The PDK used here is IHP SG13G2 with a modified .lib file: the timing, capacitance and power values were changed, while the .lef, .gds and wire RC files are unchanged. All results below are for the modified .lib, and differ from what the original PDK gives.

`src/rtl/regfile_pkg.sv`:
```
// Shared types and constants for the register-file arbiter.
// rf_cmd_t is the registered command presented to the register file.
package regfile_pkg;

  localparam int RF_ADDR_W = 4;
  localparam int RF_DATA_W = 16;

  localparam logic RF_READ  = 1'b0;
  localparam logic RF_WRITE = 1'b1;

  // Wide enough for up to 4 requesters.
  typedef logic [1:0] req_idx_t;

  typedef struct packed {
    logic                 en;
    logic                 rw;
    logic [RF_ADDR_W-1:0] addr;
    logic [RF_DATA_W-1:0] wdata;
  } rf_cmd_t;

endpackage

```
`src/rtl/regfile_arbiter_rr_arbiter.sv`:
```
// Purpose: one-hot grant from a request vector, round-robin from ptr (REGARB_FIXED_PRIO_EN: lowest index wins).
// Latency: purely combinational.
// Backpressure: none; losers simply keep requesting.
module rr_arbiter
  import regfile_pkg::*;
#(
  parameter int NUM_REQ = 2
) (
  input  logic [NUM_REQ-1:0] req,
  input  req_idx_t           ptr,
  output logic [NUM_REQ-1:0] gnt
);

`ifdef REGARB_FIXED_PRIO_EN
  logic unused_ptr;
  assign unused_ptr = ^ptr;

  always_comb begin
    gnt = '0;
    for (int k = NUM_REQ - 1; k >= 0; k--) begin
      if (req[k]) begin
        gnt    = '0;
        gnt[k] = 1'b1;
      end
    end
  end
`else
  logic found;
  int   slot;

  // slot is the requester's distance from ptr in the rotated order; smallest requesting slot wins.
  always_comb begin
    gnt   = '0;
    found = 1'b0;
    slot  = 0;
    for (int i = 0; i < NUM_REQ; i++) begin
      for (int k = 0; k < NUM_REQ; k++) begin
        slot = (k >= int'(ptr)) ? (k - int'(ptr)) : (k - int'(ptr) + NUM_REQ);
        if (!found && req[k] && (slot == i)) begin
          gnt[k] = 1'b1;
          found  = 1'b1;
        end
      end
    end
  end
`endif

endmodule

```
`src/rtl/regfile_arbiter.sv`:
```
// Purpose: shares the single-port register file among NUM_REQ requesters; REGARB_FIXED_PRIO_EN selects fixed priority.
// Latency: command 1 cycle after grant, read data + o_rvalid 2 cycles after grant.
// Backpressure: a requester waits with i_req held until o_gnt; one transfer accepted per cycle.
module regfile_arbiter
  import regfile_pkg::*;
#(
  parameter int NUM_REQ = 2,
  parameter int ADDR_W  = RF_ADDR_W,
  parameter int DATA_W  = RF_DATA_W
) (
  input  logic                        i_clk,
  input  logic                        i_rst,
  input  logic [NUM_REQ-1:0]          i_req,
  input  logic [NUM_REQ-1:0]          i_we,
  input  logic [NUM_REQ*ADDR_W-1:0]   i_addr,
  input  logic [NUM_REQ*DATA_W-1:0]   i_wdata,
  output logic [NUM_REQ-1:0]          o_gnt,
  output logic [NUM_REQ-1:0]          o_rvalid,
  output logic [DATA_W-1:0]           o_rdata,
  output logic                        o_rf_en,
  output logic                        o_rf_rw,
  output logic [ADDR_W-1:0]           o_rf_addr,
  output logic [DATA_W-1:0]           o_rf_wdata,
  input  logic [DATA_W-1:0]           i_rf_rdata
);

  localparam req_idx_t           LAST_IDX = req_idx_t'(NUM_REQ - 1);
  localparam logic [NUM_REQ-1:0] ONE_HOT0 = {{(NUM_REQ-1){1'b0}}, 1'b1};

  logic [NUM_REQ-1:0] arb_gnt;
  req_idx_t           ptr;
  req_idx_t           gnt_idx;
  logic               accept;
  logic               sel_we;
  logic [ADDR_W-1:0]  sel_addr;
  logic [DATA_W-1:0]  sel_wdata;

  rf_cmd_t            cmd_q;
  req_idx_t           owner_q;
  logic [NUM_REQ-1:0] rvalid_q;
  logic [DATA_W-1:0]  rdata_q;

  rr_arbiter #(
    .NUM_REQ (NUM_REQ)
  ) u_arb (
    .req (i_req),
    .ptr (ptr),
    .gnt (arb_gnt)
  );

  assign o_gnt  = i_rst ? '0 : arb_gnt;
  assign accept = |o_gnt;

  always_comb begin
    gnt_idx   = '0;
    sel_we    = 1'b0;
    sel_addr  = '0;
    sel_wdata = '0;
    for (int k = 0; k < NUM_REQ; k++) begin
      if (o_gnt[k]) begin
        gnt_idx   = req_idx_t'(k);
        sel_we    = i_we[k];
        sel_addr  = i_addr[k*ADDR_W +: ADDR_W];
        sel_wdata = i_wdata[k*DATA_W +: DATA_W];
      end
    end
  end

`ifdef REGARB_FIXED_PRIO_EN
  assign ptr = '0;
`else
  always_ff @(posedge i_clk) begin
    if (i_rst) begin
      ptr <= '0;
    end else if (accept) begin
      ptr <= (gnt_idx == LAST_IDX) ? '0 : gnt_idx + 1'b1;
    end
  end
`endif

  // Command stage: address holds when idle so the register-file address bus does not toggle needlessly.
  always_ff @(posedge i_clk) begin
    if (i_rst) begin
      cmd_q   <= '0;
      owner_q <= '0;
    end else begin
      cmd_q.en    <= accept;
      cmd_q.rw    <= accept ? sel_we : RF_READ;
      cmd_q.wdata <= accept ? sel_wdata : '0;
      if (accept) begin
        cmd_q.addr <= sel_addr;
        owner_q    <= gnt_idx;
      end
    end
  end

  // Response stage: register-file data is valid at the end of the read command cycle.
  always_ff @(posedge i_clk) begin
    if (i_rst) begin
      rvalid_q <= '0;
      rdata_q  <= '0;
    end else if (cmd_q.en && (cmd_q.rw == RF_READ)) begin
      rvalid_q <= ONE_HOT0 << owner_q;
      rdata_q  <= i_rf_rdata;
    end else begin
      rvalid_q <= '0;
      rdata_q  <= '0;
    end
  end

  assign o_rf_en    = cmd_q.en;
  assign o_rf_rw    = cmd_q.rw;
  assign o_rf_addr  = cmd_q.addr;
  assign o_rf_wdata = cmd_q.wdata;
  assign o_rvalid   = rvalid_q;
  assign o_rdata    = rdata_q;

endmodule

```
`config.mk`:
```
export PLATFORM = ihp-sg13g2
export DESIGN_NAME = regfile_arbiter
export DESIGN_NICKNAME = d
export VERILOG_FILES = /design/src/rtl/regfile_pkg.sv /design/src/rtl/regfile_arbiter_rr_arbiter.sv /design/src/rtl/regfile_arbiter.sv
export SDC_FILE = /design/constraint.sdc
export NUM_CORES = 1
export LEC_CHECK = 0
export BUFFER_PORTS_ARGS = -buffer_cell sg13g2_buf_2
export CORE_AREA = 20 20 100 103
export CTS_BUF_LIST = sg13g2_buf_4 sg13g2_buf_8
export CTS_CLUSTER_SIZE = 8
export DETAILED_ROUTE_END_ITERATION = 6
export DIE_AREA = 0 0 120 123
export LIB_FILES = /design/modified/sg13g2_stdcell_typ_1p20V_25C.lib
export PLACE_DENSITY = 0.85
export RECOVER_POWER = 100
export SYNTH_ARGS = -nofsm -noshare
export SYNTH_HDL_FRONTEND = slang
export SYNTH_SLANG_ARGS = --single-unit
```
`constraint.sdc`:
```
create_clock -name i_clk -period 0.8 [get_ports i_clk]
set_input_delay 0.08 -clock i_clk [delete_from_list [all_inputs] [get_ports i_clk]]
set_output_delay 0.08 -clock i_clk [all_outputs]
set_load 0.01 [all_outputs]
```
`ihp-sg13g2_excerpts/config.mk`:
```
# From ihp-sg13g2/config.mk (excerpt)
# The design's config.mk overrides what is set with ?=.
export DONT_USE_CELLS += \
sg13g2_lgcp_1 \
sg13g2_sighold \
sg13g2_slgcp_1 \
sg13g2_dfrbp_2
export IO_PLACER_V ?= Metal2
export IO_PLACER_H ?= Metal3
export CORE_MARGIN ?= 17.5
export PLACE_DENSITY ?= 0.65
export MIN_ROUTING_LAYER    ?= Metal2
export MAX_ROUTING_LAYER    ?= Metal5
```
`ihp-sg13g2_excerpts/tech.lef`:
```
# From ihp-sg13g2/lef/sg13g2_tech.lef (excerpt)
LAYER Metal1
  TYPE ROUTING ;
  DIRECTION HORIZONTAL ;
  PITCH 0.42 ;
  WIDTH 0.16 ;
END Metal1
LAYER Metal2
  TYPE ROUTING ;
  DIRECTION VERTICAL ;
  PITCH 0.48 ;
  WIDTH 0.20 ;
END Metal2
LAYER Metal3
  TYPE ROUTING ;
  DIRECTION HORIZONTAL ;
  PITCH 0.42 ;
  WIDTH 0.20 ;
END Metal3
LAYER Metal4
  TYPE ROUTING ;
  DIRECTION VERTICAL ;
  PITCH 0.48 ;
  WIDTH 0.20 ;
END Metal4
LAYER Metal5
  TYPE ROUTING ;
  DIRECTION HORIZONTAL ;
  PITCH 0.42 ;
  WIDTH 0.20 ;
END Metal5
# From ihp-sg13g2/lef/sg13g2_stdcell.lef (excerpt)
SITE CoreSite
  CLASS CORE ;
  SIZE 0.48 BY 3.78 ;
END CoreSite
```
`ihp-sg13g2_excerpts/setRC.tcl`:
```
# From ihp-sg13g2/setRC.tcl (excerpt)
# Resistance in kohm and capacitance in pF, per um of wire. Final timing uses extracted values instead.
set_layer_rc -layer Metal2 -resistance 2.53519E-03 -capacitance 1.69121E-04
set_layer_rc -layer Metal3 -resistance 1.54329E-03 -capacitance 1.82832E-04
set_layer_rc -layer Metal4 -resistance 6.31424E-04 -capacitance 1.66454E-04
set_layer_rc -layer Metal5 -resistance 6.84051E-04 -capacitance 8.57431E-05
set_wire_rc -signal -resistance 2.07259E-03 -capacitance 1.73072E-04
set_wire_rc -clock -resistance 2.48603E-03 -capacitance 1.44812E-04
```
`ihp-sg13g2_excerpts/modified/cells.lib`:
```
/* Modified .lib (not the original IHP SG13G2 values) */
/* Excerpt of the modified library that the flow read. Cells: for some kinds of gate, the type with
   the most total area after synthesis of the first run. It also covers part of the worst setup path
   after synthesis of the first run. Delay tables are given for some arcs of that path, cut to the
   rows and columns near its slews and loads. The other tables are samples, cut to their first index
   points. Everything else is left out. */
/* /design/modified/sg13g2_stdcell_typ_1p20V_25C.lib (modified) */
library (sg13g2_stdcell_typ_1p20V_25C) {
  delay_model : table_lookup;
  capacitive_load_unit (1,pf);
  leakage_power_unit : "1pW";
  time_unit : "1ns";
  voltage_unit : "1V";
  nom_voltage : 1.2;
  power_lut_template (POWER_7x7ds1) {
    variable_1 : input_transition_time;
    variable_2 : total_output_net_capacitance;
  }
  lu_table_template (TIMING_DELAY_7x7ds1) {
    variable_1 : input_net_transition;
    variable_2 : total_output_net_capacitance;
  }
  power_lut_template (passive_POWER_7x1ds1) {
    variable_1 : input_transition_time;
  }
  cell (sg13g2_a21oi_2) {
    area : 14.5152;
    cell_leakage_power : 260.998;
    pin (Y) {
      direction : "output";
      function : "!((A1*A2)+B1)";
      max_capacitance : 0.6;
      timing () {
        related_pin : "A1";
        timing_sense : negative_unate;
        timing_type : combinational;
        cell_rise (TIMING_DELAY_7x7ds1) {
          index_1 ("0.0186, 0.0966");
          index_2 ("0.001, 0.0468");
          values ( \
            "0.0298824, 0.124964", \
            "0.0471085, 0.147625" \
          );
        }
      }
    }
    pin (A1) {
      direction : "input";
      capacitance : 0.00581304;
      rise_capacitance : 0.00575811;
      fall_capacitance : 0.00586796;
    }
    pin (A2) {
      direction : "input";
      capacitance : 0.00608028;
      rise_capacitance : 0.00617136;
      fall_capacitance : 0.0059892;
    }
    pin (B1) {
      direction : "input";
      capacitance : 0.00564011;
      rise_capacitance : 0.00578165;
      fall_capacitance : 0.00549856;
    }
  }
  cell (sg13g2_and2_1) {
    area : 9.072;
    cell_leakage_power : 85.3182;
    pin (X) {
      direction : "output";
      function : "(A*B)";
      max_capacitance : 0.3;
      timing () {
        related_pin : "A";
        timing_sense : positive_unate;
        timing_type : combinational;
        cell_rise (TIMING_DELAY_7x7ds1) {
          index_1 ("0.0186, 0.0966, 0.174");
          index_2 ("0.001, 0.0234, 0.039");
          values ( \
            "0.0364636, 0.0742951, 0.0983318", \
            "0.054168, 0.0925348, 0.11653", \
            "0.065786, 0.104607, 0.128726" \
          );
        }
      }
    }
    pin (A) {
      direction : "input";
      capacitance : 0.00264426;
      rise_capacitance : 0.00264614;
      fall_capacitance : 0.00264237;
    }
    pin (B) {
      direction : "input";
      capacitance : 0.00263756;
      rise_capacitance : 0.00269308;
      fall_capacitance : 0.00258205;
    }
  }
  cell (sg13g2_buf_2) {
    area : 9.072;
    cell_leakage_power : 130.712;
    pin (X) {
      direction : "output";
      function : "A";
      max_capacitance : 0.6;
    }
    pin (A) {
      direction : "input";
      capacitance : 0.00230495;
      rise_capacitance : 0.00234344;
      fall_capacitance : 0.00226646;
    }
  }
  cell (sg13g2_buf_8) {
    area : 23.5872;
    pin (X) {
      direction : "output";
      function : "A";
      max_capacitance : 2.4;
      timing () {
        related_pin : "A";
        timing_sense : positive_unate;
        timing_type : combinational;
        cell_fall (TIMING_DELAY_7x7ds1) {
          index_1 ("0.0186, 0.0966, 0.174");
          index_2 ("0.001, 0.1872");
          values ( \
            "0.0397157, 0.0810079", \
            "0.0631247, 0.105179", \
            "0.0787103, 0.122128" \
          );
        }
      }
    }
    pin (A) {
      direction : "input";
      capacitance : 0.00753789;
      rise_capacitance : 0.00766379;
      fall_capacitance : 0.00741199;
    }
  }
  cell (sg13g2_dfrbpq_1) {
    area : 48.9888;
    cell_leakage_power : 367.572;
    pin (Q) {
      direction : "output";
      function : "IQ";
      max_capacitance : 0.3;
      timing () {
        related_pin : "CLK";
        timing_sense : non_unate;
        timing_type : rising_edge;
        cell_rise (TIMING_DELAY_7x7ds1) {
          index_1 ("0.0186, 0.0966");
          index_2 ("0.001, 0.0234");
          values ( \
            "0.0969134, 0.137365", \
            "0.120207, 0.161015" \
          );
        }
      }
    }
    pin (CLK) {
      direction : "input";
      capacitance : 0.00246502;
      rise_capacitance : 0.00264272;
      fall_capacitance : 0.00225769;
      internal_power () {
        rise_power (passive_POWER_7x1ds1) {
          index_1 ("0.0186, 0.0966, 0.174");
          values ( \
            "0.00883744, 0.0085284, 0.00854952" \
          );
        }
      }
    }
    pin (D) {
      direction : "input";
      capacitance : 0.00126346;
      rise_capacitance : 0.00125448;
      fall_capacitance : 0.00127245;
    }
    pin (RESET_B) {
      direction : "input";
      capacitance : 0.00452713;
      rise_capacitance : 0.00453597;
      fall_capacitance : 0.00451976;
    }
    ff (IQ,IQN) {
      clear : "RESET_B'";
      clocked_on : "CLK";
      next_state : "D";
    }
  }
  cell (sg13g2_inv_1) {
    area : 5.4432;
    cell_leakage_power : 59.223;
    pin (Y) {
      direction : "output";
      function : "!(A)";
      max_capacitance : 0.3;
      timing () {
        related_pin : "A";
        timing_sense : negative_unate;
        timing_type : combinational;
        cell_rise (TIMING_DELAY_7x7ds1) {
          index_1 ("0.0186, 0.0966");
          index_2 ("0.001, 0.0234");
          values ( \
            "0.0102824, 0.0424484", \
            "0.0199167, 0.0636895" \
          );
        }
      }
    }
    pin (A) {
      direction : "input";
      capacitance : 0.00286745;
      rise_capacitance : 0.0029192;
      fall_capacitance : 0.00281571;
    }
  }
  cell (sg13g2_nand2_2) {
    area : 10.8864;
    pin (Y) {
      direction : "output";
      function : "!(A*B)";
      max_capacitance : 0.6;
      timing () {
        related_pin : "B";
        timing_sense : negative_unate;
        timing_type : combinational;
        cell_fall (TIMING_DELAY_7x7ds1) {
          index_1 ("0.0186, 0.0966");
          index_2 ("0.001, 0.0468");
          values ( \
            "0.0207947, 0.0825747", \
            "0.0355604, 0.105495" \
          );
        }
      }
    }
    pin (A) {
      direction : "input";
      capacitance : 0.00564754;
      rise_capacitance : 0.00574106;
      fall_capacitance : 0.00555402;
    }
    pin (B) {
      direction : "input";
      capacitance : 0.00577026;
      rise_capacitance : 0.00601183;
      fall_capacitance : 0.00552869;
    }
  }
  cell (sg13g2_nand2b_2) {
    area : 14.5152;
    pin (Y) {
      direction : "output";
      function : "!(!A_N*B)";
      max_capacitance : 0.6;
      timing () {
        related_pin : "A_N";
        timing_sense : positive_unate;
        timing_type : combinational;
        cell_rise (TIMING_DELAY_7x7ds1) {
          index_1 ("0.0186, 0.0966, 0.174");
          index_2 ("0.001, 0.0468, 0.078");
          values ( \
            "0.0420982, 0.0844626, 0.111457", \
            "0.0665347, 0.109289, 0.136296", \
            "0.083044, 0.1265, 0.153404" \
          );
        }
      }
    }
    pin (A_N) {
      direction : "input";
      capacitance : 0.00222168;
      rise_capacitance : 0.00225441;
      fall_capacitance : 0.00218895;
    }
    pin (B) {
      direction : "input";
      capacitance : 0.00567182;
      rise_capacitance : 0.00576546;
      fall_capacitance : 0.00557817;
    }
  }
  cell (sg13g2_nand3_1) {
    area : 9.072;
    cell_leakage_power : 71.4915;
    pin (Y) {
      direction : "output";
      function : "!(A*B*C)";
      max_capacitance : 0.3;
      internal_power () {
        related_pin : "C";
        rise_power (POWER_7x7ds1) {
          index_1 ("0.0186, 0.0966");
          index_2 ("0.001, 0.0234, 0.039");
          values ( \
            "0.00165314, 0.00166152, 0.00163367", \
            "0.00150391, 0.00158652, 0.00158245" \
          );
        }
      }
    }
    pin (A) {
      direction : "input";
      capacitance : 0.00290857;
      rise_capacitance : 0.0029449;
      fall_capacitance : 0.00287224;
    }
    pin (B) {
      direction : "input";
      capacitance : 0.00303958;
      rise_capacitance : 0.00314606;
      fall_capacitance : 0.00293311;
    }
    pin (C) {
      direction : "input";
      capacitance : 0.00300896;
      rise_capacitance : 0.00313125;
      fall_capacitance : 0.00288667;
    }
  }
  cell (sg13g2_nor3_2) {
    area : 16.3296;
    cell_leakage_power : 174.567;
    pin (Y) {
      direction : "output";
      function : "!(A+B+C)";
      max_capacitance : 0.6;
      timing () {
        related_pin : "A";
        timing_sense : negative_unate;
        timing_type : combinational;
        cell_rise (TIMING_DELAY_7x7ds1) {
          index_1 ("0.0186, 0.0966, 0.174");
          index_2 ("0.001, 0.0468, 0.078");
          values ( \
            "0.0384012, 0.150982, 0.226506", \
            "0.0521897, 0.166029, 0.241826", \
            "0.0603763, 0.177984, 0.253804" \
          );
        }
      }
    }
    pin (A) {
      direction : "input";
      capacitance : 0.00495333;
      rise_capacitance : 0.00489676;
      fall_capacitance : 0.0050099;
    }
    pin (B) {
      direction : "input";
      capacitance : 0.00494655;
      rise_capacitance : 0.00494513;
      fall_capacitance : 0.00494796;
    }
    pin (C) {
      direction : "input";
      capacitance : 0.00479179;
      rise_capacitance : 0.00493911;
      fall_capacitance : 0.00464446;
    }
  }
  cell (sg13g2_o21ai_1) {
    area : 9.072;
    cell_leakage_power : 141.837;
    pin (Y) {
      direction : "output";
      function : "!((A1+A2)*B1)";
      max_capacitance : 0.3;
      timing () {
        related_pin : "A2";
        timing_sense : negative_unate;
        timing_type : combinational;
        cell_rise (TIMING_DELAY_7x7ds1) {
          index_1 ("0.0186, 0.0966");
          index_2 ("0.001, 0.0234");
          values ( \
            "0.0415235, 0.153618", \
            "0.0624072, 0.178914" \
          );
        }
      }
      internal_power () {
        related_pin : "B1";
        rise_power (POWER_7x7ds1) {
          index_1 ("0.0186, 0.0966, 0.174");
          index_2 ("0.001, 0.0234, 0.039");
          values ( \
            "0.00115651, 0.00150723, 0.00150202", \
            "0.00105178, 0.00134604, 0.00137266", \
            "0.00115304, 0.00124726, 0.00134038" \
          );
        }
      }
    }
    pin (A1) {
      direction : "input";
      capacitance : 0.00259609;
      rise_capacitance : 0.00266742;
      fall_capacitance : 0.00252477;
    }
    pin (A2) {
      direction : "input";
      capacitance : 0.00257226;
      rise_capacitance : 0.00271621;
      fall_capacitance : 0.00242832;
    }
    pin (B1) {
      direction : "input";
      capacitance : 0.00247142;
      rise_capacitance : 0.00254071;
      fall_capacitance : 0.00240212;
    }
  }
  cell (sg13g2_tiehi) {
    area : 7.2576;
    cell_leakage_power : 42.9689;
    pin (L_HI) {
      direction : "output";
      function : "1";
    }
  }
}
```
# results with the modified .lib
Use of the excerpt's cells after synthesis of the first run
{"lib_cell": "dfrbpq_1", "count": 42, "total_area_um2": 2057.5}
{"lib_cell": "nand3_1", "count": 29, "total_area_um2": 263.1}
{"lib_cell": "o21ai_1", "count": 19, "total_area_um2": 172.4}
{"lib_cell": "and2_1", "count": 18, "total_area_um2": 163.3}
{"lib_cell": "inv_1", "count": 20, "total_area_um2": 108.9}
{"lib_cell": "buf_2", "count": 3, "total_area_um2": 27.2}
{"lib_cell": "buf_8", "count": 1, "total_area_um2": 23.6}
{"lib_cell": "nor3_2", "count": 1, "total_area_um2": 16.3}
{"lib_cell": "a21oi_2", "count": 1, "total_area_um2": 14.5}
{"lib_cell": "nand2b_2", "count": 1, "total_area_um2": 14.5}
{"lib_cell": "nand2_2", "count": 1, "total_area_um2": 10.9}
{"lib_cell": "tiehi", "count": 1, "total_area_um2": 7.3}
{"lib_cell": "other types (8)", "count": 13, "total_area_um2": 112.5}
{"lib_cell": "total", "count": 150, "total_area_um2": 2991.9}

Slew, load and delay along the worst setup path after synthesis of the first run
OpenSTA, ideal clock, no wires.
{"block": "synth_path_start", "path_type": "reg2reg", "launch_clk_at_ns": 0.0000}
{"lib_cell": "dfrbpq_1", "pins": "CLK->Q", "edge_in_out": "rise->rise", "input_transition_ns": 0.0000, "load_cap_pF": 0.0107, "arc_delay_ns": 0.1088}
{"lib_cell": "nand2b_2", "pins": "A_N->Y", "edge_in_out": "rise->rise", "input_transition_ns": 0.0337, "load_cap_pF": 0.0185, "arc_delay_ns": 0.0631}
{"lib_cell": "nand2_2", "pins": "B->Y", "edge_in_out": "rise->fall", "input_transition_ns": 0.0343, "load_cap_pF": 0.0293, "arc_delay_ns": 0.0629}
{"lib_cell": "buf_8", "pins": "A->X", "edge_in_out": "fall->fall", "input_transition_ns": 0.0620, "load_cap_pF": 0.0246, "arc_delay_ns": 0.0580}
{"lib_cell": "o21ai_1", "pins": "A2->Y", "edge_in_out": "fall->rise", "input_transition_ns": 0.0165, "load_cap_pF": 0.0012, "arc_delay_ns": 0.0422}
{"block": "synth_path_end", "arrival_time_ns": 0.3351, "t_required_ns": 0.7252, "setup_slack_ns": 0.3902}

# results with the modified .lib
==> impl_metrics.py, run 1 <==
metrics = {
    "sta": {
        "drv_fanout": 0,
        "min_period_ns": 0.672,
        "slew_headroom_pct": 92.3,
        "fin_crit_sh_pct": 83.9,
        "setup_tns_ns": 0,
        "setup_slack_ns": 0.128,
        "tightest_slew_ns": 0.192,
        "fmax_mhz": 1490,
        "grt_setup_unrepaired": "false",
        "hold_violations": 0,
        "drv_slew": 0,
        "skew_ns": 0.00195,
        "setup-violations-final": 0,
    },
    "pwr": {
        "power.total_mw": 3.66,
        "powerDensity_mw_per_mm2": 852,
        "power_frac_comb_pct": 9.4,
        "ir_worst_vdd_mv": 14.4,
        "power_frac_clock_pct": 24.8,
        "swShare_pct": 17.2,
        "internal_power_mw": 3.03,
        "switchingPower_uw": 630,
        "power.leakage_nw": 105,
        "p_seq_share_pct": 65.8,
    },
    "route": {
        "wl_per_cell_um": 23.6,
        "wirelength_um": 7400,
        "drtPass1Iterations": 4,
        "drtIter0Drc": 89,
        "viasPerCell": 4.60,
        "route.detailed.drc": 0,
        "vias": 1439,
        "ant_nets": 0,
    },
    "finish": {
        "fillers": 351,
        "nets": 371,
        "finish.utilization_pct": 67.9,
        "num_antenna_cells": 0,
        "fin_area_mm2": 0.00429,
        "drive_above_1_share_pct": 22.7,
        "synthToLayoutAreaGrowth_pct": 43.5,
    },
    "clocking": {
        "cts_hold_buf": 0,
        "cts_buffers": 9,
        "clk_pin_slew_ns": 0.03,
        "cts_tree": "built",
        "cts_root_buf": "buf_4",
        "h-tree-depth": 3,
        "ctsResizeCount": 0,
        "cts.path.max_buffers": 2,
        "insertion_delay_ns": 0.12,
        "clock_sinks": 42,
        "postCtsSetupBuffers": 0,
    },
    "floorplanning": {
        "core_area_mm2": 0.00633,
        "dieArea_mm2": 0.0148,
        "n_tap_cell": 0,
        "initial_utilization_pct": 47.3,
        "fp.dieW_um": 120,
        "rows": 21,
        "num_io_pins": 104,
        "fp.dieH_um": 123,
    },
    "worst_setup_path": {
        "endpoint_kind": "output pin",
        "r2r_slack_ns": 0.22,
        "startpoint": "ptr[0]",
        "start_kind": "flop",
        "critPathMaxFanout": 8,
        "worstPathArrival_ns": 0.59,
        "r2r-end": "o_rf_wdata[12]",
        "crit_type": "reg -> out",
        "worstPathRequired_ns": 0.72,
        "endpoint": "o_gnt[1]",
        "r2r_cells": 4,
        "rr_startpoint": "ptr[0]",
    },
    "grt": {
        "antenna_found_initial": 0,
        "grt.metal3_usage_pct": 8.62,
        "grt_pass1_wl_um": 11100,
        "grt_overflow_total": 0,
        "top_usage_layer": "Metal2",
        "gr-usage-metal2_pct": 20.9,
        "first_global_vias": 1491,
        "grt_max_degree": 9,
        "grt_usage_pct": 7.04,
        "use_metal4_pct": 0,
    },
    "logic_synthesis": {
        "synth_area_leaders": "dfrbpq_1, nand3_1, o21ai_1",
        "synth.avg_cell_area_um2": 19.9,
        "netlist_area_mm2": 0.00299,
        "synth-main-ff-cell": "dfrbpq_1",
        "seq_area_frac_synth_pct": 68.8,
        "synth_top_area_cell": "dfrbpq_1",
        "ys_ff_latch": 42,
        "synth_top_area_share_pct": 68.8,
        "ys_types": 20,
        "ys_warn_count": 1,
        "synth_commonest_cells": "dfrbpq_1, nand3_1, inv_1",
        "yosysMostFrequentCell": "dfrbpq_1",
        "syn_inst": 150,
    },
    "placement": {
        "gp_congestion": 0.533,
        "detailed_place_hpwl_um": 6480,
        "port_buffers": 103,
        "pre_cts_slack_ns": 0.266,
        "placed_cell_area_mm2": 0.00422,
    },
    "hold_path": {
        "hold_path_class": "in -> reg",
    },
    "outcome": {
        "status": "finished, final reports clean",
    },
    "run": {
        "maxCapViolations": 0,
    },
}
==> stage by stage <==
step	hold slack, ns	cells
after global routing	0.0277	313
after CTS	0.0339	313
after global placement	0.150	298
final	0.0392	313
after detailed placement	0.151	298
after floorplan	0.112	191
==> power by group through the flow <==
stage | sequential, mW | clock (mW) | combinational, mW
floorplan | 2.44 | 0 | 0.117
global placement | 2.42 | 0 | 0.360
detailed placement | 2.43 | 0 | 0.372
CTS | 2.41 | 0.929 | 0.373
global route | 2.41 | 0.993 | 0.388
finish | 2.41 | 0.907 | 0.345
==> critical path: stages, from the launching register on <==
cell and delay [ns]:
dfrbpq_1 0.12, nand2b_2 0.07, nand2_1 0.10, buf_1 0.10, inv_1 0.02, buf_1 0.06
==> layout by cell type, fill, tap and decap left out <==
cell type / n
a21oi_1: 1
and2_1: 18
buf_1: 54
buf_2: 60
buf_4: 9
dfrbpq_1: 42
inv_1: 26
nand2_1: 5
nand2b_1: 1
nand2b_2: 1
nand3_1: 29
nor2_1: 2
nor2b_1: 1
nor2b_2: 1
nor3_1: 2
o21ai_1: 19
tiehi: 42
==> registers in the layout, indices dropped and copies added, names as in the netlist <==
register / count
o_rf_rw: 1
owner_q: 1
o_rdata: 16
o_rf_addr: 4
o_rf_en: 1
ptr: 1
o_rf_wdata: 16
o_rvalid: 2
==> per-layer routing <==
metal / part of all wire (%) / vias to the layer above / wire length, µm
Metal1: - / 798 / -
Metal2: 63 / 613 / 4630
Metal3: 35 / 28 / 2610
Metal4: 2.1 / 0 / 155
Metal5: 0 / - / 0
==> cells by family after synthesis <==
logic type / synth area share, %
simple gates: 18.4
flops: 68.8
buf+inv: 6.31
compound gates: 6.25
other cells: 0.243
==> worst min path at each step <==
stage / slack [ns] / to / startpoint / cells past startpoint
final: 0.04 / o_rdata[13] / i_rf_rdata[13] / 2
after global routing: 0.03 / o_rdata[6] / i_rf_rdata[6] / 2
after CTS: 0.03 / o_rdata[11] / i_rf_rdata[11] / 2
after detailed placement: 0.15 / o_rvalid[0] / owner_q[0] / 1
after global placement: 0.15 / o_rvalid[0] / owner_q[0] / 1
after floorplan: 0.11 / o_rf_en / i_rst / 1
==> area by class of cell <==
| cell class | count | area, µm² | share of cell area (%) |
|---|---|---|---|
| Sequential cell | 42 | 2060 | 47.9 |
| Timing Repair Buffer | 114 | 936 | 21.8 |
| Multi-Input combinational cell | 80 | 722 | 16.8 |
| Tie cell | 42 | 305 | 7.10 |
| Clock buffer | 9 | 131 | 3.04 |
| Inverter | 20 | 109 | 2.54 |
| Clock inverter | 6 | 32.7 | 0.761 |
Power figures use the tool's default switching activity.
==> run 2, diff against run 1 <==
--- a/config.mk
+++ b/config.mk
@@ -5,14 +5,15 @@
 export SDC_FILE = /design/constraint.sdc
 export NUM_CORES = 1
 export LEC_CHECK = 0
+export ABC_AREA = 1
 export BUFFER_PORTS_ARGS = -buffer_cell sg13g2_buf_2
-export CORE_AREA = 20 20 100 103
+export CORE_AREA = 20 20 103 106
 export CTS_BUF_LIST = sg13g2_buf_4 sg13g2_buf_8
 export CTS_CLUSTER_SIZE = 8
 export DETAILED_ROUTE_END_ITERATION = 6
-export DIE_AREA = 0 0 120 123
+export DIE_AREA = 0 0 123 126
 export LIB_FILES = /design/modified/sg13g2_stdcell_typ_1p20V_25C.lib
-export PLACE_DENSITY = 0.85
+export PLACE_DENSITY = 0.81
 export RECOVER_POWER = 100
 export SYNTH_ARGS = -nofsm -noshare
 export SYNTH_HDL_FRONTEND = slang
# results with the modified .lib
==> run 2 against run 1 <==
Maximum frequency grew 5.9%. Sequential power barely moved. Die area rose by 5.0%. Via count decreased by 4.9%. Highest routed layer unchanged. Worst hold slack worse by 0.0012 ns. Synthesized area grew 1.8%. First-iteration DRC count fell by 57%. Largest cell class unchanged. Critical path type unchanged. Combinational power barely moved. Setup slack better by 0.037 ns. Non-clock buffer count fell by 4. Clock skew grew 0.00059 ns.
==> impl_metrics.py, run 2 <==
metrics = {
    "logic_synthesis": {
        "synth-xor-area-share_pct": 0,
        "yosysMostFrequentCell": "dfrbpq_1",
        "synth_simple_gate_area_share_pct": 19.1,
        "synth_top_area_share_pct": 67.6,
        "synth_area_leaders": "dfrbpq_1, nor2b_1, inv_1",
        "synth_comb_area_leader": "simple AND/OR/NAND/NOR gates",
        "synth-main-ff-cell": "dfrbpq_1",
        "synth.avg_cell_area_um2": 18.7,
        "ys_ff_latch": 42,
        "ys_warn_count": 1,
        "netlist_area_mm2": 0.00304,
        "ys_types": 17,
        "muxShareOfSynthArea_pct": 0,
        "synth_top_area_cell": "dfrbpq_1",
        "synth_commonest_cells": "dfrbpq_1, inv_1, nor2b_1",
        "syn_inst": 163,
        "seq_area_frac_synth_pct": 67.6,
        "synth_compound_area_share_pct": 5.36,
    },
    "placement": {
        "port_buffers": 103,
        "gp_congestion": 0.576,
        "detailed_place_hpwl_um": 5960,
    },
    "grt": {
        "first_global_vias": 1483,
        "grt_overflow_total": 0,
        "grt_pass1_wl_um": 10300,
        "grt_max_degree": 9,
        "grt_usage_pct": 6.35,
        "antenna_found_initial": 0,
    },
    "worst_setup_path": {
        "crit_chain": "nor2_1 -> nor2_2 -> buf_1 -> buf_1",
        "crit_slowest_cell": "dfrbpq_1",
        "worstPathRequired_ns": 0.72,
        "crit_type": "reg -> out",
        "r2r_slack_ns": 0.30,
        "path_common_cell": "buf_1",
        "endpoint_kind": "output pin",
        "critPathMaxFanout": 7,
        "worstPathArrival_ns": 0.55,
        "start_kind": "flop",
        "critical_path.max_stage_delay_ns": 0.11,
    },
    "clocking": {
        "cts.path.max_buffers": 2,
        "postCtsSetupBuffers": 0,
        "clock_sinks": 42,
        "cts_tree": "built",
        "cts_buffers": 9,
        "clk_pin_slew_ns": 0.03,
        "cts_root_buf": "buf_4",
        "cts_hold_buf": 0,
        "insertion_delay_ns": 0.13,
        "ctsResizeCount": 0,
        "h-tree-depth": 3,
    },
    "finish": {
        "drive_above_1_share_pct": 23.1,
        "fillers": 382,
        "nets": 382,
        "register_area_mm2": 0.00206,
        "num_antenna_cells": 0,
        "layout_common_cells": "buf_2, buf_1, dfrbpq_1, tiehi, inv_1",
        "layout_commonest_cell": "buf_2",
        "synthToLayoutAreaGrowth_pct": 42.8,
        "multiInputGateArea_um2": 738,
    },
    "sta": {
        "fin_crit_sh_pct": 79.3,
        "fmax_mhz": 1580,
        "grt_setup_unrepaired": "false",
        "min_period_ns": 0.634,
        "setup-violations-final": 0,
        "drv_slew": 0,
        "tightest_slew_ns": 0.150,
        "hold_slack_ns": 0.0380,
        "slew_headroom_pct": 94.0,
        "setup_tns_ns": 0,
        "skew_ns": 0.00254,
        "drv_fanout": 0,
        "hold_violations": 0,
    },
    "route": {
        "ant_nets": 0,
        "wirelength_um": 6830,
        "vias": 1369,
        "viasPerCell": 4.23,
        "route.detailed.drc": 0,
        "drtIter0Drc": 38,
        "drtPass1Iterations": 4,
        "wl_per_cell_um": 21.1,
    },
    "floorplanning": {
        "core_area_mm2": 0.00687,
        "dieArea_mm2": 0.0155,
        "n_tap_cell": 0,
        "rows": 22,
        "fp.dieH_um": 126,
        "initial_utilization_pct": 44.3,
        "num_io_pins": 104,
        "fp.dieW_um": 123,
    },
    "pwr": {
        "ir_worst_vdd_mv": 4.69,
        "power_frac_clock_pct": 24.7,
        "switchingPower_uw": 612,
        "power_frac_comb_pct": 9.4,
        "powerDensity_mw_per_mm2": 838,
        "p_seq_share_pct": 66.0,
        "power.leakage_nw": 132,
        "swShare_pct": 16.8,
        "internal_power_mw": 3.03,
    },
    "run": {
        "maxCapViolations": 0,
    },
    "outcome": {
        "status": "finished, final reports clean",
    },
    "hold_path": {
        "hold_path_class": "in -> reg",
    },
}
-- run 2: cell types whose count changed in the layout (fill, tap and decap cells not counted), moves of 5 or more --
| cell | delta |
|---|---|
| inv_1 | +9 |
| nor2b_1 | +24 |
| and2_1 | -18 |
| nand2_1 | +15 |
| nand3_1 | -28 |
| buf_1 | -5 |
| nor3_1 | +10 |
-- run 2: worst max-delay path: cells and delay by family, from the launching register on --
kind | cells | cell delay, ns
buffers and inverters | 2 | 0.16
flip-flops | 1 | 0.11
AND/OR/NAND/NOR | 2 | 0.16
-- run 2: layout make-up --
type                            count  area share (%)
Sequential cell                    42            47.3
Timing Repair Buffer              110            20.9
Multi-Input combinational cell     85            17.0
Tie cell                           42            7.01
Inverter                           30            4.05
Clock buffer                        9            3.00
Clock inverter                      6           0.751
-- run 2: per-stage QoR --
stage          cells  power [mW]  area (µm²)  util (%)  setup slack [ns]
2_1_floorplan    204        2.56        3340         -             0.403
3_3_place_gp     309        2.78        4270      62.2             0.287
3_5_place_dp     309        2.79        4270      62.2             0.265
4_1_cts          324        3.73        4430      64.6             0.177
5_1_grt          324        3.82        4350      63.3             0.101
6_report         324        3.65        4350      63.3             0.166
-- run 2: cells by family after synthesis --
| kind of cell | after synthesis |
|---|---|
| other cells | 1 |
| buf+inv | 35 |
| simple gates | 67 |
| flops | 42 |
| compound gates | 18 |
-- run 2: final timing paths --
path	from	to	cells after the start
setup / recovery	ptr[0]	o_gnt[1]	4
hold / removal	i_rf_rdata[12]	o_rdata[12]	2
setup reg to reg	ptr[0]	o_rf_wdata[9]	5
hold reg to reg	owner_q[0]	o_rvalid[0]	1
-- run 2: power groups by stage --
stage	clock network [mW]	registers, mW	logic [mW]
3_5_place_dp	0	2.42	0.370
3_3_place_gp	0	2.42	0.361
2_1_floorplan	0	2.44	0.120
6_report	0.899	2.41	0.342
4_1_cts	0.947	2.41	0.371
5_1_grt	1.02	2.41	0.387
-- run 2: layer usage --
metal   vias up  wire [µm]  GRT usage (%)
Metal1      807          -              -
Metal2      547       3830           16.6
Metal3       15       2920           9.80
Metal4        0         88              0
Metal5        -          0              0
